===== config.mk =====
export PLATFORM = asap7
export DESIGN_NAME = s2p_receiver
export DESIGN_NICKNAME = d
export VERILOG_FILES = /design/src/rtl/s2p_receiver_pkg.sv /design/src/rtl/s2p_shift_reg.sv /design/src/rtl/s2p_receiver.sv
export SDC_FILE = /design/constraint.sdc
export NUM_CORES = 1
export LEC_CHECK = 0
export BUFFER_PORTS_ARGS = -buffer_cell BUFx4_ASAP7_75t_R
export CAP_MARGIN = 10
export CORE_UTILIZATION = 63
export CORNER = BC
export CTS_CLUSTER_DIAMETER = 10
export CTS_CLUSTER_SIZE = 16
export DETAILED_ROUTE_END_ITERATION = 8
export GPL_ROUTABILITY_DRIVEN = 0
export PLACE_DENSITY = 0.87
export SETUP_SLACK_MARGIN = 2.0
export SYNTH_ARGS = -nofsm -noshare
export SYNTH_HDL_FRONTEND = slang
export SYNTH_HIERARCHICAL = 1
export SYNTH_MINIMUM_KEEP_SIZE = 0
export SYNTH_SLANG_ARGS = --single-unit

===== constraint.sdc =====
# times in ps, capacitances in fF
create_clock -name clk -period 570 [get_ports clk]
set_input_delay 114 -clock clk [delete_from_list [all_inputs] [get_ports clk]]
set_output_delay 114 -clock clk [all_outputs]
set_load 1 [all_outputs]

===== src/rtl/s2p_receiver_pkg.sv =====
// s2p_receiver_pkg: shared types and constants for the serial-to-parallel receiver.
// Build option: define S2P_PARITY_EN to expect one even-parity bit after the data bits.
package s2p_receiver_pkg;

    // Receiver FSM encodings
    typedef enum logic [1:0] {
        ST_IDLE     = 2'd0,
        ST_SHIFT    = 2'd1,
        ST_WAIT_END = 2'd2
    } state_t;

    // Number of strobes per frame beyond the data bits
`ifdef S2P_PARITY_EN
    localparam int PARITY_BITS = 1;
`else
    localparam int PARITY_BITS = 0;
`endif

endpackage


===== src/rtl/s2p_shift_reg.sv =====
// s2p_shift_reg: WIDTH-bit serial-in shift register with synchronous clear.
// MSB_FIRST=1 shifts left (new bit into bit 0); MSB_FIRST=0 shifts right (new bit into the MSB).
// word_o is the value the register takes at the next edge when not cleared, so the owner can
// capture a completed word on the same cycle as its final bit.
module s2p_shift_reg #(
    parameter int WIDTH     = 32,
    parameter bit MSB_FIRST = 1'b1
) (
    input  logic             clk_i,
    input  logic             rst_n_i,
    input  logic             clr_i,
    input  logic             shift_i,
    input  logic             bit_i,
    output logic [WIDTH-1:0] word_o
);

    logic [WIDTH-1:0] data_q;
    logic [WIDTH-1:0] data_d;
    logic [WIDTH-1:0] shifted;

    generate
        if (MSB_FIRST) begin : g_msb_first
            assign shifted = {data_q[WIDTH-2:0], bit_i};
        end else begin : g_lsb_first
            assign shifted = {bit_i, data_q[WIDTH-1:1]};
        end
    endgenerate

    // Next contents: shift on enable, clear wins over everything
    always_comb begin
        word_o = shift_i ? shifted : data_q;
        data_d = clr_i ? '0 : word_o;
    end

    // Register with synchronous active-low reset
    always_ff @(posedge clk_i) begin
        if (!rst_n_i) data_q <= '0;
        else          data_q <= data_d;
    end

endmodule


===== src/rtl/s2p_receiver.sv =====
// s2p_receiver: receive end of the serial link. Collects one word per frame, one bit per
// strobe, and presents it on a valid/ready parallel port.
// Build option: define S2P_PARITY_EN for a trailing even-parity bit and a live parity_err.
// Handshake: par_valid stays high with par_data stable until a cycle with par_valid & par_ready;
// a word finishing while the port is still full is dropped and flagged via sticky overrun.
module s2p_receiver
    import s2p_receiver_pkg::*;
#(
    parameter int WIDTH     = 32,
    parameter bit MSB_FIRST = 1'b1
) (
    input  logic             clk,
    input  logic             rst_n,
    input  logic             s_frame,
    input  logic             s_bit_en,
    input  logic             s_data,
    output logic [WIDTH-1:0] par_data,
    output logic             par_valid,
    input  logic             par_ready,
    output logic             busy,
    output logic             frame_err,
    output logic             overrun,
    output logic             parity_err,
    output state_t           dbg_state
);

    localparam int            NBITS    = WIDTH + PARITY_BITS;
    localparam int            CW       = $clog2(WIDTH + 2);
    localparam logic [CW-1:0] LAST_CNT = CW'(NBITS - 1);
    localparam logic [CW-1:0] DATA_CNT = CW'(WIDTH);

    state_t           state_q, state_d;
    logic [CW-1:0]    cnt_q, cnt_d;
    logic [WIDTH-1:0] par_data_q, par_data_d;
    logic             par_valid_q, par_valid_d;
    logic             frame_err_q, frame_err_d;
    logic             overrun_q, overrun_d;

    logic             strobe, take, last, abort, commit;
    logic             sr_clr, sr_shift;
    logic [WIDTH-1:0] sr_word;

    // Frame events: an accepted bit, the final bit, and an early frame drop
    always_comb begin
        strobe   = s_frame & s_bit_en;
        take     = strobe & ((state_q == ST_IDLE) | (state_q == ST_SHIFT));
        last     = take & (cnt_q == LAST_CNT);
        abort    = (state_q == ST_SHIFT) & ~s_frame;
        sr_shift = take & (cnt_q < DATA_CNT);
        sr_clr   = abort | ((state_q == ST_WAIT_END) & ~s_frame);
        commit   = last & (~par_valid_q | par_ready);
    end

    s2p_shift_reg #(
        .WIDTH     (WIDTH),
        .MSB_FIRST (MSB_FIRST)
    ) u_shift (
        .clk_i   (clk),
        .rst_n_i (rst_n),
        .clr_i   (sr_clr),
        .shift_i (sr_shift),
        .bit_i   (s_data),
        .word_o  (sr_word)
    );

    // FSM state register
    always_ff @(posedge clk) begin
        if (!rst_n) state_q <= ST_IDLE;
        else        state_q <= state_d;
    end

    // FSM next state
    always_comb begin
        state_d = state_q;
        case (state_q)
            ST_IDLE:     if (strobe) state_d = last ? ST_WAIT_END : ST_SHIFT;
            ST_SHIFT:    if (!s_frame) state_d = ST_IDLE;
                         else if (last) state_d = ST_WAIT_END;
            ST_WAIT_END: if (!s_frame) state_d = ST_IDLE;
            default:     state_d = ST_IDLE;
        endcase
    end

    // FSM outputs
    always_comb begin
        busy      = (state_q == ST_SHIFT) | (state_q == ST_WAIT_END);
        dbg_state = state_q;
    end

    // Bit counter and output-port next values
    always_comb begin
        cnt_d = cnt_q;
        if (sr_clr || last) cnt_d = '0;
        else if (take)      cnt_d = cnt_q + CW'(1);

        par_data_d  = par_data_q;
        par_valid_d = par_valid_q;
        if (commit) begin
            par_data_d  = sr_word;
            par_valid_d = 1'b1;
        end else if (par_valid_q && par_ready) begin
            par_valid_d = 1'b0;
        end

        frame_err_d = abort;
        overrun_d   = overrun_q | (last & ~commit);
    end

    // Counter, output port and status flags
    always_ff @(posedge clk) begin
        if (!rst_n) begin
            cnt_q       <= '0;
            par_data_q  <= '0;
            par_valid_q <= 1'b0;
            frame_err_q <= 1'b0;
            overrun_q   <= 1'b0;
        end else begin
            cnt_q       <= cnt_d;
            par_data_q  <= par_data_d;
            par_valid_q <= par_valid_d;
            frame_err_q <= frame_err_d;
            overrun_q   <= overrun_d;
        end
    end

`ifdef S2P_PARITY_EN
    logic parity_err_q, parity_err_d;

    // The final strobe carries the parity bit; the data bits are already complete in sr_word
    always_comb begin
        parity_err_d = parity_err_q;
        if (commit) parity_err_d = (^sr_word) ^ s_data;
    end

    // Parity result travels with the word it belongs to
    always_ff @(posedge clk) begin
        if (!rst_n) parity_err_q <= 1'b0;
        else        parity_err_q <= parity_err_d;
    end

    assign parity_err = parity_err_q;
`else
    assign parity_err = 1'b0;
`endif

    assign par_data  = par_data_q;
    assign par_valid = par_valid_q;
    assign frame_err = frame_err_q;
    assign overrun   = overrun_q;

endmodule


======== Word level (Yosys, flattened, before mapping) ========
Index checks and enable logic that the tools add are counted.
storage, ports and cells
  register bits ........................... 75
  bits in read-only memories .............. 0
  memories kept ........................... 0
  RAM bits ................................ 0
  bits in latches ......................... 0
cells by class
  shift-type cells ........................ 0
  eq/ne operators ......................... 6
  magnitude comparators ................... 1
  divide/modulo/power cells ............... 0
  muxes and demuxes ....................... 9
  add/subtract/negate cells ............... 1
  bitwise logic cells ..................... 17
  $mul .................................... 0
  reductions and logical operators ........ 7
operators with widths
  cell                                                                    number
  32-bit 2-to-1 mux                                                       1
  2-bit 2-to-1 mux                                                        5
  1-bit bitwise AND                                                       8
  6-bit by 1-bit adder with 6-bit output (second input constant)          1
  6-bit by 5-bit equality test with 1-bit output (second input constant)  1
  6-bit less-than comparator (second input constant)                      1
  2-bit case mux with 3 select lines                                      1
  1-bit OR                                                                5
  2-bit != test (second input constant)                                   2
  1-bit NOT                                                               4
  2-bit OR reduction                                                      2
  3-bit != test (second input constant)                                   1
  3-bit AND reduction                                                     1
  2-bit by 1-bit equality test with 1-bit output (second input constant)  1
  2-bit equality test (second input constant)                             1
  2-bit zero test                                                         1
  1-bit 2-to-1 mux                                                        2
  2-bit nonzero test                                                      1
  1-bit logical AND                                                       1
  1-bit logical OR                                                        1

======== Depth between registers and ports, before layout ========
Gate-level depths: netlist of the first run.
  depth in word-level cells ............... 8
  mapped depth ............................ 7
  gate-level depth less buffers ........... 5

======== Hierarchy ========
The synthesis of the first run kept the hierarchy.
modules (own cells, without submodules)
  module         area an instance (µm²)  seq. area each (µm²)  times used  cells an instance
  s2p_receiver   26.098                  12.539                1           195
  s2p_shift_reg  22.380                  9.331                 1           171

======== Worst setup path before layout of the first run ========
OpenSTA, ideal clock, no wires.
  path type ............................... input -> register
  start point ............................. input s_bit_en
  end point ............................... register par_data_q[2] (netlist: par_data[2])
  path buffers ............................ 2
  library setup time ...................... 15.2 ps
  slack ................................... 325.1 ps
  arrival time ............................ 229.7 ps
  cell stages on the path ................. 7
  path through ............................ NAND3x2 NOR2x1 BUFx6f BUFx6f NAND2x1 OA21x2 OA211x2
on the way
  cells in the longest elaborated chain, start to end .. 4
RTL lines
  item                  RTL line             text
  from (decl)           s2p_receiver.sv:15   input logic s_bit_en,
  1-bit bitwise AND     s2p_receiver.sv:45   strobe = s_frame & s_bit_en;
  1-bit bitwise AND     s2p_receiver.sv:46   take = strobe & ((state_q == ST_IDLE) | (state_q == ST_SHIFT));
  1-bit bitwise AND     s2p_receiver.sv:49   sr_shift = take & (cnt_q < DATA_CNT);
  via sr_shift          s2p_receiver.sv:40   logic sr_clr, sr_shift;
  32-bit 2-to-1 mux     s2p_shift_reg.sv:31  word_o = shift_i ? shifted : data_q;
  via sr_word[2]        s2p_receiver.sv:41   logic [WIDTH-1:0] sr_word;
  to (signal assigned)  s2p_receiver.sv:119  par_data_q <= par_data_d;
  to (decl)             s2p_receiver.sv:34   logic [WIDTH-1:0] par_data_q, par_data_d;
The timed path passes the listed nets, and every way through them passes these cells.
A chain may end at the register's enable or synchronous reset.

======== Final worst setup path of the first run ========
  start point ............................. input s_frame
  end point ............................... register par_data_q[27] (netlist: par_data[27])
on the way
  cells in the longest elaborated chain, start to end .. 4
RTL lines
  item               RTL line             text
  from (decl)        s2p_receiver.sv:14   input logic s_frame,
  1-bit bitwise AND  s2p_receiver.sv:45
  1-bit bitwise AND  s2p_receiver.sv:46
  1-bit bitwise AND  s2p_receiver.sv:49
  via sr_shift       s2p_receiver.sv:40
  32-bit 2-to-1 mux  s2p_shift_reg.sv:31
  via sr_word[27]    s2p_receiver.sv:41
The timed path passes the listed nets, and every way through them passes these cells.

==> results of run 1 <==
## flip-flops by register name, indices dropped and copies added, names as in the netlist
signal and cells:
u_shift/data_q 32, overrun 1, par_data 32, cnt_q 6, frame_err 1, par_valid 1, dbg_state 2
## cell usage in the layout, fill, tap and decap left out, types with 8 or more instances in the layout
master and instances:
OA211x2 35, BUFx4 43, INVx1 73, DFFHQNx1 75
NAND2x1 33, BUFx2 11, AND2x4 28, AO21x1 33
AND2x2 8, OA21x2 33
## power breakdown
part	switching (uW)	total (uW)	internal (uW)
registers	4.35	208	204
clock network	66.2	131	65.1
logic	18.8	42.0	23.2
## area by class of cell
type	instances	area, um2	area share, %
flip-flops and latches	75	21.87	40.58
well taps	64	1.866	3.463
inverters	73	3.193	5.925
multi-input cells	193	20.91	38.80
tie cells	1	0.04374	0.08117
clock buffers	15	1.618	3.003
repair buffers	43	4.389	8.144
## final timing paths
kind                             start                   endpoint  cells past startpoint
min                 overrun$_SDFF_PN0_         overrun$_SDFF_PN0_                      2
max                            s_frame  par_data[27]$_SDFFE_PN0P_                      6
min reg2reg         overrun$_SDFF_PN0_         overrun$_SDFF_PN0_                      2
max reg2reg  dbg_state[1]$_SDFFE_PN0P_  par_data[27]$_SDFFE_PN0P_                      5
## through the flow
stage / setup WS [ps] / area, um2 / utilization, %
finish: 254.9 / 53.89 / 71.74
global route: 262.1 / 53.89 / 71.74
CTS: 276.1 / 53.89 / 71.74
detailed placement: 223.9 / 52.27 / 69.58
global placement: 226.2 / 52.27 / 69.58
floorplan: 325.1 / 48.48 / -
## per-layer routing
metal,track usage (%),wire length [um],vias to the layer above
M6,0,0,0
M3,15.68,345,123
M1,-,-,1215
M4,2.690,54,32
M5,3.504,28,0
M7,0,0,-
M2,17.02,281,1611
## cell families (layout without fill, tap and decap cells)
| group | after synthesis | after routing | synth area share (%) |
|---|---|---|---|
| xor+xnor | 2 | 2 | 0.6617 |
| buf+inv | 97 | 131 | 11.79 |
| compound gates | 105 | 105 | 22.26 |
| simple gates | 86 | 86 | 20.09 |
| other cells | 1 | 1 | 0.09023 |
| flops | 75 | 75 | 45.11 |
## worst min-delay path, delay by kind of cell, from the launching register on
kind            cells  cell delay (ps)
flops               1               38
buf+inv             1                7
compound gates      1               16
==> qor.txt, run 1 <==
Crit-path slowest cell -> NOR2x2
Hold slack -> 48.39 ps
Via count -> 2,981
IO Port Bufs -> 43
Setup Buffers After CTS -> 0
Chip Width -> 10.77 um
Hold Crit Class -> reg -> reg
Htree depth -> 3
Row cnt -> 32
CP endpoint kind -> flop
Post-CTS Resized -> 0
Final setup viols -> 0
Setup_tns -> 0 ps
Inst Count DP -> 449
Slew Viols, Final -> 0
CP max stage delay -> 64 ps
Avg WL per Cell -> 1.528 um
Syn Inst Count -> 366
WP data required -> 605 ps
Core ar. -> 75.12 um2
Peak Freq -> 3173 MHz
Worst VDD drop -> 1763 uV
Critical path buffer and inverter count -> 1
Most frequent cell after synthesis -> DFFHQNx1
Total grt overflow -> 0
First-pass DRT Iterations -> 2
Clock sinks -> 75
RSZ-0062 raised after global routing -> false
Arr. time, crit path -> 350 ps
DRC viols -> 0
Antenna Nets Post-Route -> 0
Vias per std cell -> 6.425
Setup crit start kind -> input port
CTS clk-pin slew, worst paths -> 25 ps
Crit path time final -> 315.1 ps
Worst-path fanout max -> 64
Clock buffer depth -> 2
Share of cells above drive strength 1 -> 43.00%
Delay-heaviest family, CP -> simple AND/OR/NAND/NOR gates
Outcome -> completed
Leakage -> 0.03923 uW
Hold_buf cts -> 0
Fill cells -> 388
Top cells by area, synth -> DFFHQNx1 45%, AND2x4 8.4%, OA211x2 8.4%
Slew margin rel. -> 20.85%
Reg2reg setup slack -> 282 ps
Die Y -> 10.77 um
Largest area contributor in the netlist -> DFFHQNx1
Worst Max-Slew Pin Slew -> 253.3 ps
Layout area overhead -> 11.16%
Syn Nets -> 372
Yosys warning total -> 33
CTS buffer count -> 9
Tot Pwr -> 381.7 uW
Post-route insts no fill -> 464
Worst path cell trace -> BUFx4, NAND3x2, NOR2x2, NAND2x1, OA21x2, OA211x2
Total track usage -> 7.939%
Die area -> 116.0 um2
Top-area cell type share of the netlist area -> 45.11%
Synthesized cell area -> 48.48 um2
Top_reg_cell synth -> DFFHQNx1
Mapped Avg Cell Area -> 0.1325 um2
Drt initial violations -> 39
Synth cell types -> 25
Max-capacitance violation count -> 0
FFs w/ async S/R, synth -> 0%
Final wirelength -> 709 um
Initial Util -> 64.54%
Synth Register Bits -> 75
First-pass GRT wire length -> 1172 um
Worst Clk Skew -> 4.580 ps
Worst-Skew Late Latency -> 46 ps
Largest net degree at the start of global routing -> 65
Hpwl dp -> 460.6 um
P per Cell Area -> 7084 nW/um2
CTS tree -> done
Setup CP Type -> in -> reg
Vias in the first global route -> 2,736
Fin crit share -> 55.29%
Fin nets -> 402
Final Hold Fails -> 0
IO Pins -> 45
Top cells by count, synth -> 75 x DFFHQNx1, 73 x INVx1, 35 x OA211x2
Post-synthesis sequential area ratio -> 45.11%
Root Buffer -> BUFx2
Ant diodes -> 0
Note: power is estimated with default switching activity, not from simulation.
==> inputs of run 2 (changes only) <==
--- a/config.mk
+++ b/config.mk
@@ -7,13 +7,13 @@
 export LEC_CHECK = 0
 export BUFFER_PORTS_ARGS = -buffer_cell BUFx4_ASAP7_75t_R
 export CAP_MARGIN = 10
-export CORE_UTILIZATION = 63
+export CORE_UTILIZATION = 53
 export CORNER = BC
 export CTS_CLUSTER_DIAMETER = 10
 export CTS_CLUSTER_SIZE = 16
 export DETAILED_ROUTE_END_ITERATION = 8
 export GPL_ROUTABILITY_DRIVEN = 0
-export PLACE_DENSITY = 0.87
+export PLACE_DENSITY = 0.78
 export SETUP_SLACK_MARGIN = 2.0
 export SYNTH_ARGS = -nofsm -noshare
 export SYNTH_HDL_FRONTEND = slang
==> constraint.sdc (replaced) <==
# times in ps, capacitances in fF
create_clock -name clk -period 280 [get_ports clk]
set_input_delay 56 -clock clk [delete_from_list [all_inputs] [get_ports clk]]
set_output_delay 56 -clock clk [all_outputs]
set_load 1 [all_outputs]
==> qor.txt, run 2 (same netlist as run 1, synthesis figures left out) <==
Final Hold Fails -> 0 (unchanged)
First-pass DRT Iterations -> 6 (was 2)
Core ar. -> 89.81 um2 (was 75.12 um2)
Root Buffer -> BUFx2 (unchanged)
Worst-path fanout max -> 5 (was 64)
Setup crit start kind -> flop (was input port)
Antenna Nets Post-Route -> 0 (unchanged)
Layout area overhead -> 12.21% (was 11.16%)
Avg WL per Cell -> 1.504 um (was 1.528 um)
Worst VDD drop -> 3962 uV (was 1763 uV)
Clock buffer depth -> 2 (unchanged)
Setup_tns -> 0 ps (unchanged)
Fin nets -> 406 (was 402)
Max-capacitance violation count -> 0 (unchanged)
Setup CP Type -> reg -> out (was in -> reg)
Ant diodes -> 0 (unchanged)
Via count -> 2,893 (was 2,981)
Largest net degree at the start of global routing -> 42 (was 65)
Die area -> 133.7 um2 (was 116.0 um2)
Most frequent cells in the layout -> 75 x DFFHQNx1, 73 x INVx1, 43 x BUFx4 (unchanged)
Most common cell after layout, fill and taps aside -> DFFHQNx1 (unchanged)
CP endpoint kind -> output port (was flop)
Worst reg2reg startpoint -> dbg_state[1]$_SDFFE_PN0P_ (unchanged)
Die Y -> 11.56 um (was 10.77 um)
Total track usage -> 6.832% (was 7.939%)
Worst Clk Skew -> 3.415 ps (was 4.580 ps)
Fin crit share -> 77.25%
IO Pins -> 45 (unchanged)
Leakage -> 0.03959 uW (was 0.03923 uW)
WP data required -> 224 ps (was 605 ps)
HP Start -> s_frame (was overrun$_SDFF_PN0_)
Clock sinks -> 75 (unchanged)
Vias per std cell -> 6.103 (was 6.425)
Critical path launch point -> dbg_state[1]$_SDFFE_PN0P_ (was s_frame)
P per Cell Area -> 13,980 nW/um2 (was 7084 nW/um2)
Worst Max-Slew Pin Slew -> 128.0 ps (was 253.3 ps)
Htree depth -> 3 (unchanged)
Total grt overflow -> 0 (unchanged)
Row cnt -> 35 (was 32)
Setup Buffers After CTS -> 0 (unchanged)
Crit path time final -> 216.3 ps
Slew margin rel. -> 59.99% (was 20.85%)
Outcome -> completed (unchanged)
Final wirelength -> 713 um (was 709 um)
IO Port Bufs -> 43 (unchanged)
CTS buffer count -> 9 (unchanged)
Drt initial violations -> 78 (was 39)
RSZ-0062 raised after global routing -> false (unchanged)
First-pass GRT wire length -> 1198 um (was 1172 um)
Hpwl dp -> 469.9 um (was 460.6 um)
Chip Width -> 11.56 um (was 10.77 um)
Worst-Skew Late Latency -> 45 ps (was 46 ps)
Peak Freq -> 4623 MHz
Slew Viols, Final -> 0 (unchanged)
Hold_buf cts -> 0 (unchanged)
Fill cells -> 441 (was 388)
CTS tree -> done (unchanged)
CTS clk-pin slew, worst paths -> 23 ps (was 25 ps)
Vias in the first global route -> 2,726 (was 2,736)
Final setup viols -> 0 (unchanged)
DRC viols -> 0 (unchanged)
Arr. time, crit path -> 160 ps (was 350 ps)
Post-CTS Resized -> 0 (unchanged)
Initial Util -> 53.98% (was 64.54%)
Fin util -> 60.57% (was 71.74%)
Share of cells above drive strength 1 -> 43.56% (was 43.00%)
Hold Crit Class -> in -> reg (was reg -> reg)
==> run 2: changes by cell type in the layout (fill, tap and decap cells not counted) <==
cell,delta
BUFx3,+3
BUFx2,-1
BUFx6f,+1
BUFx4f,+2
BUFx12,-1
==> run 2: critical path: stages (launching register included) <==
cell	delay [ps]
DFFHQNx1	58
XNOR2x2	33
INVx1	7
BUFx4	17
==> run 2: worst paths after layout <==
path / slack (ps) / endpoint / cells after the start
worst max register to register: 73 / u_shift/data_q[13]$_SDFF_PP0_ / 5
worst min-delay path: 34 / frame_err$_SDFF_PN0_ / 3
worst min register to register: 48 / overrun$_SDFF_PN0_ / 2
worst max-delay path: 64 / busy / 3
==> run 2: area by class of cell <==
cell class / instances / area [um2] / share of cell area [%]
flip-flops and latches: 75 / 21.87 / 40.20
multi-input cells: 193 / 20.91 / 38.43
repair buffers: 47 / 4.797 / 8.818
inverters: 73 / 3.193 / 5.870
well taps: 70 / 2.041 / 3.752
clock buffers: 15 / 1.545 / 2.841
tie cells: 1 / 0.04374 / 0.08041
==> run 2: per-stage QoR <==
| stage | cells | hold WS (ps) | setup slack (ps) | power (uW) | instance area [um2] |
|---|---|---|---|---|---|
| after global routing | 474 | 31.59 | 55.12 | 778.3 | 54.40 |
| after CTS | 474 | 32.92 | 62.54 | 762.1 | 54.40 |
| after floorplan | 366 | 46.06 | 92.37 | 516.5 | 48.48 |
| after global placement | 459 | 46.43 | 54.73 | 521.7 | 52.85 |
| after detailed placement | 459 | 46.09 | 53.59 | 522.3 | 52.85 |
| final | 474 | 33.73 | 63.71 | 760.4 | 54.40 |
==> run 2: power by group <==
group          leakage [uW]  internal, uW  switching [uW]
sequential           0.0123           415            8.60
clock               0.00115           121             133
combinational        0.0261          43.9            38.1
==> run 2: routing by layer <==
layer,GRT usage (%),share of wire [%],routed length (um),vias to the layer above
M6,0,0,0,0
M1,-,-,-,1223
M7,0,0,0,-
M5,2.525,2.9,21,0
M3,12.90,46,331,125
M2,15.54,42,303,1513
M4,2.646,8.0,57,32
==> inputs of run 3 (changes only) <==
==> constraint.sdc (replaced) <==
# times in ps, capacitances in fF
create_clock -name clk -period 190 [get_ports clk]
set_input_delay 38 -clock clk [delete_from_list [all_inputs] [get_ports clk]]
set_output_delay 38 -clock clk [all_outputs]
set_load 1 [all_outputs]
==> qor.txt, run 3 (same netlist as run 1, synthesis figures left out) <==
Inst Count DP -> 472 (was 459)
First-pass DRT Iterations -> 3 (was 6)
Logic pwr share -> 10.4% (was 10.8%)
Switching part of the total power -> 22.50% (was 23.69%)
CP endpoint kind -> output port (unchanged)
Largest net degree at the start of global routing -> 40 (was 42)
Peak Freq -> 5302 MHz
Setup CP Type -> reg -> out (unchanged)
Most common cell after layout, fill and taps aside -> DFFHQNx1 (unchanged)
CTS tree -> done (unchanged)
Htree depth -> 3 (unchanged)
Vias in the first global route -> 2,943 (was 2,726)
Initial Util -> 53.98% (unchanged)
Clock sinks -> 75 (unchanged)
Chip Width -> 11.56 um (unchanged)
HP Start -> s_data (was s_frame)
Die Y -> 11.56 um (unchanged)
First-pass GRT wire length -> 1286 um (was 1198 um)
Core ar. -> 89.81 um2 (unchanged)
Hpwl dp -> 509.9 um (was 469.9 um)
Fin util -> 63.28% (was 60.57%)
Root Buffer -> BUFx2 (unchanged)
Slew margin rel. -> 83.86% (was 59.99%)
Crit path time final -> 188.6 ps
Post-DP Area -> 54.40 um2 (was 52.85 um2)
Final setup viols -> 0 (unchanged)
Worst Hold Depth -> 3 (unchanged)
Worst-path fanout max -> 2 (was 5)
Row cnt -> 35 (unchanged)
IO Pins -> 45 (unchanged)
P_int -> 960.0 uW (was 580.2 uW)
Antenna Nets Post-Route -> 0 (unchanged)
Worst Clk Skew -> 3.697 ps (was 3.415 ps)
Sink of the worst hold path -> u_shift/data_q[0]$_SDFF_PP0_ (was frame_err$_SDFF_PN0_)
Arr. time, crit path -> 151 ps (was 160 ps)
Net switching power -> 278.7 uW (was 180.1 uW)
Vias per std cell -> 5.986 (was 6.103)
Layout area overhead -> 17.23% (was 12.21%)
Cell area after layout -> 56.83 um2 (was 54.40 um2)
IO Port Bufs -> 43 (unchanged)
Most frequent cells in the layout -> 75 x DFFHQNx1, 71 x INVx1, 42 x BUFx4 (was 75 x DFFHQNx1, 73 x INVx1, 43 x BUFx4)
Total grt overflow -> 0 (unchanged)
Hold slack -> 24.63 ps (was 33.73 ps)
Max-capacitance violation count -> 0 (unchanged)
Outcome -> completed (unchanged)
Post-route insts no fill -> 490 (was 474)
Setup_tns -> 0 ps (unchanged)
P per Cell Area -> 21,800 nW/um2 (was 13,980 nW/um2)
Hold Crit Class -> in -> reg (unchanged)
Fin nets -> 422 (was 406)
Worst Max-Slew Pin Slew -> 51.64 ps (was 128.0 ps)
Clk pwr share -> 39.2% (was 33.4%)
Via count -> 2,933 (was 2,893)
Worst VDD drop -> 6259 uV (was 3962 uV)
Worst-Skew Late Latency -> 47 ps (was 45 ps)
Fin crit share -> 99.27%
Leakage -> 0.04293 uW (was 0.03959 uW)
Clock buffer depth -> 2 (unchanged)
Slew Viols, Final -> 0 (unchanged)
Ant diodes -> 0 (unchanged)
RSZ-0062 raised after global routing -> true (was false)
Total track usage -> 7.230% (was 6.832%)
Seq pwr share -> 50.4% (was 55.8%)
Setup crit start kind -> flop (unchanged)
Worst reg2reg startpoint -> dbg_state[1]$_SDFFE_PN0P_ (unchanged)
Worst Reg2Reg Path Length in Cells -> 7 (was 5)
WP data required -> 152 ps (was 224 ps)
Reg2reg setup slack -> 10 ps (was 73 ps)
Avg WL per Cell -> 1.531 um (was 1.504 um)
FF-to-FF End -> par_data[16]$_SDFFE_PN0P_ (was u_shift/data_q[13]$_SDFF_PP0_)
CTS buffer count -> 9 (unchanged)
Fill cells -> 446 (was 441)
DRC viols -> 0 (unchanged)
Share of cells above drive strength 1 -> 46.19% (was 43.56%)
Die area -> 133.7 um2 (unchanged)
CTS clk-pin slew, worst paths -> 26 ps (was 23 ps)
Drt initial violations -> 44 (was 78)
Final wirelength -> 750 um (was 713 um)
Final Hold Fails -> 0 (unchanged)
==> run 3: layout make-up <==
class / instances / area [um2] / area share, %
Sequential cell: 75 / 21.87 / 38.48
Multi-Input combinational cell: 193 / 20.91 / 36.79
Timing Repair Buffer: 63 / 6.648 / 11.70
Inverter: 73 / 3.222 / 5.670
Tap cell: 70 / 2.041 / 3.592
Clock buffer: 14 / 2.027 / 3.566
Clock inverter: 1 / 0.07290 / 0.1283
Tie cell: 1 / 0.04374 / 0.07696
==> run 3: worst max-delay path by stage <==
| stage | startpoint | endpoint | slack (ps) |
|---|---|---|---|
| 5_1_grt | dbg_state[1]$_SDFFE_PN0P_ | busy | -5 |
| 2_1_floorplan | dbg_state[1]$_SDFFE_PN0P_ | par_data[2]$_SDFFE_PN0P_ | 2 |
| 3_3_place_gp | s_bit_en | par_data[16]$_SDFFE_PN0P_ | 10 |
| 6_report | dbg_state[1]$_SDFFE_PN0P_ | busy | 1 |
| 3_5_place_dp | s_bit_en | par_data[16]$_SDFFE_PN0P_ | 7 |
| 4_1_cts | dbg_state[1]$_SDFFE_PN0P_ | busy | 2 |
==> run 3: power groups by stage <==
stage	clock (uW)	sequential (uW)	combinational (uW)
final	485	624	129
after CTS	490	624	130
after detailed placement	0	648	128
after global placement	0	648	127
after global routing	506	626	135
after floorplan	0	648	113
==> run 3: per-layer routing <==
layer / GRT usage, % / vias up / wire length [um]
M7: 0 / - / 0
M6: 0 / 0 / 0
M5: 2.863 / 0 / 25
M4: 2.497 / 27 / 49
M3: 13.83 / 100 / 357
M2: 16.34 / 1551 / 319
M1: - / 1255 / -
==> run 3: critical path: stages, from the launching register on <==
cell and delay (ps):
DFFHQNx1 44, BUFx3 16, XNOR2x2 27, INVx2 7
BUFx6f 11
==> run 3: metrics by stage <==
step	worst slack, ps	power (uW)
floorplan	2.372	761.2
global placement	9.529	774.4
detailed placement	6.978	776.1
CTS	1.872	1245
global route	-4.886	1267
finish	1.391	1239
==> run 3: repair_timing <==
| item | 4_1_cts | 5_1_grt |
|---|---|---|
| gates resized for setup | 3 | 1 |
| pin swaps | 1 | 1 |
| endpoints found under the setup margin | 1 | 2 |
| setup buffers | 3 | 0 |
| hold buffers | 0 | 0 |
| gates cloned | 0 | 0 |
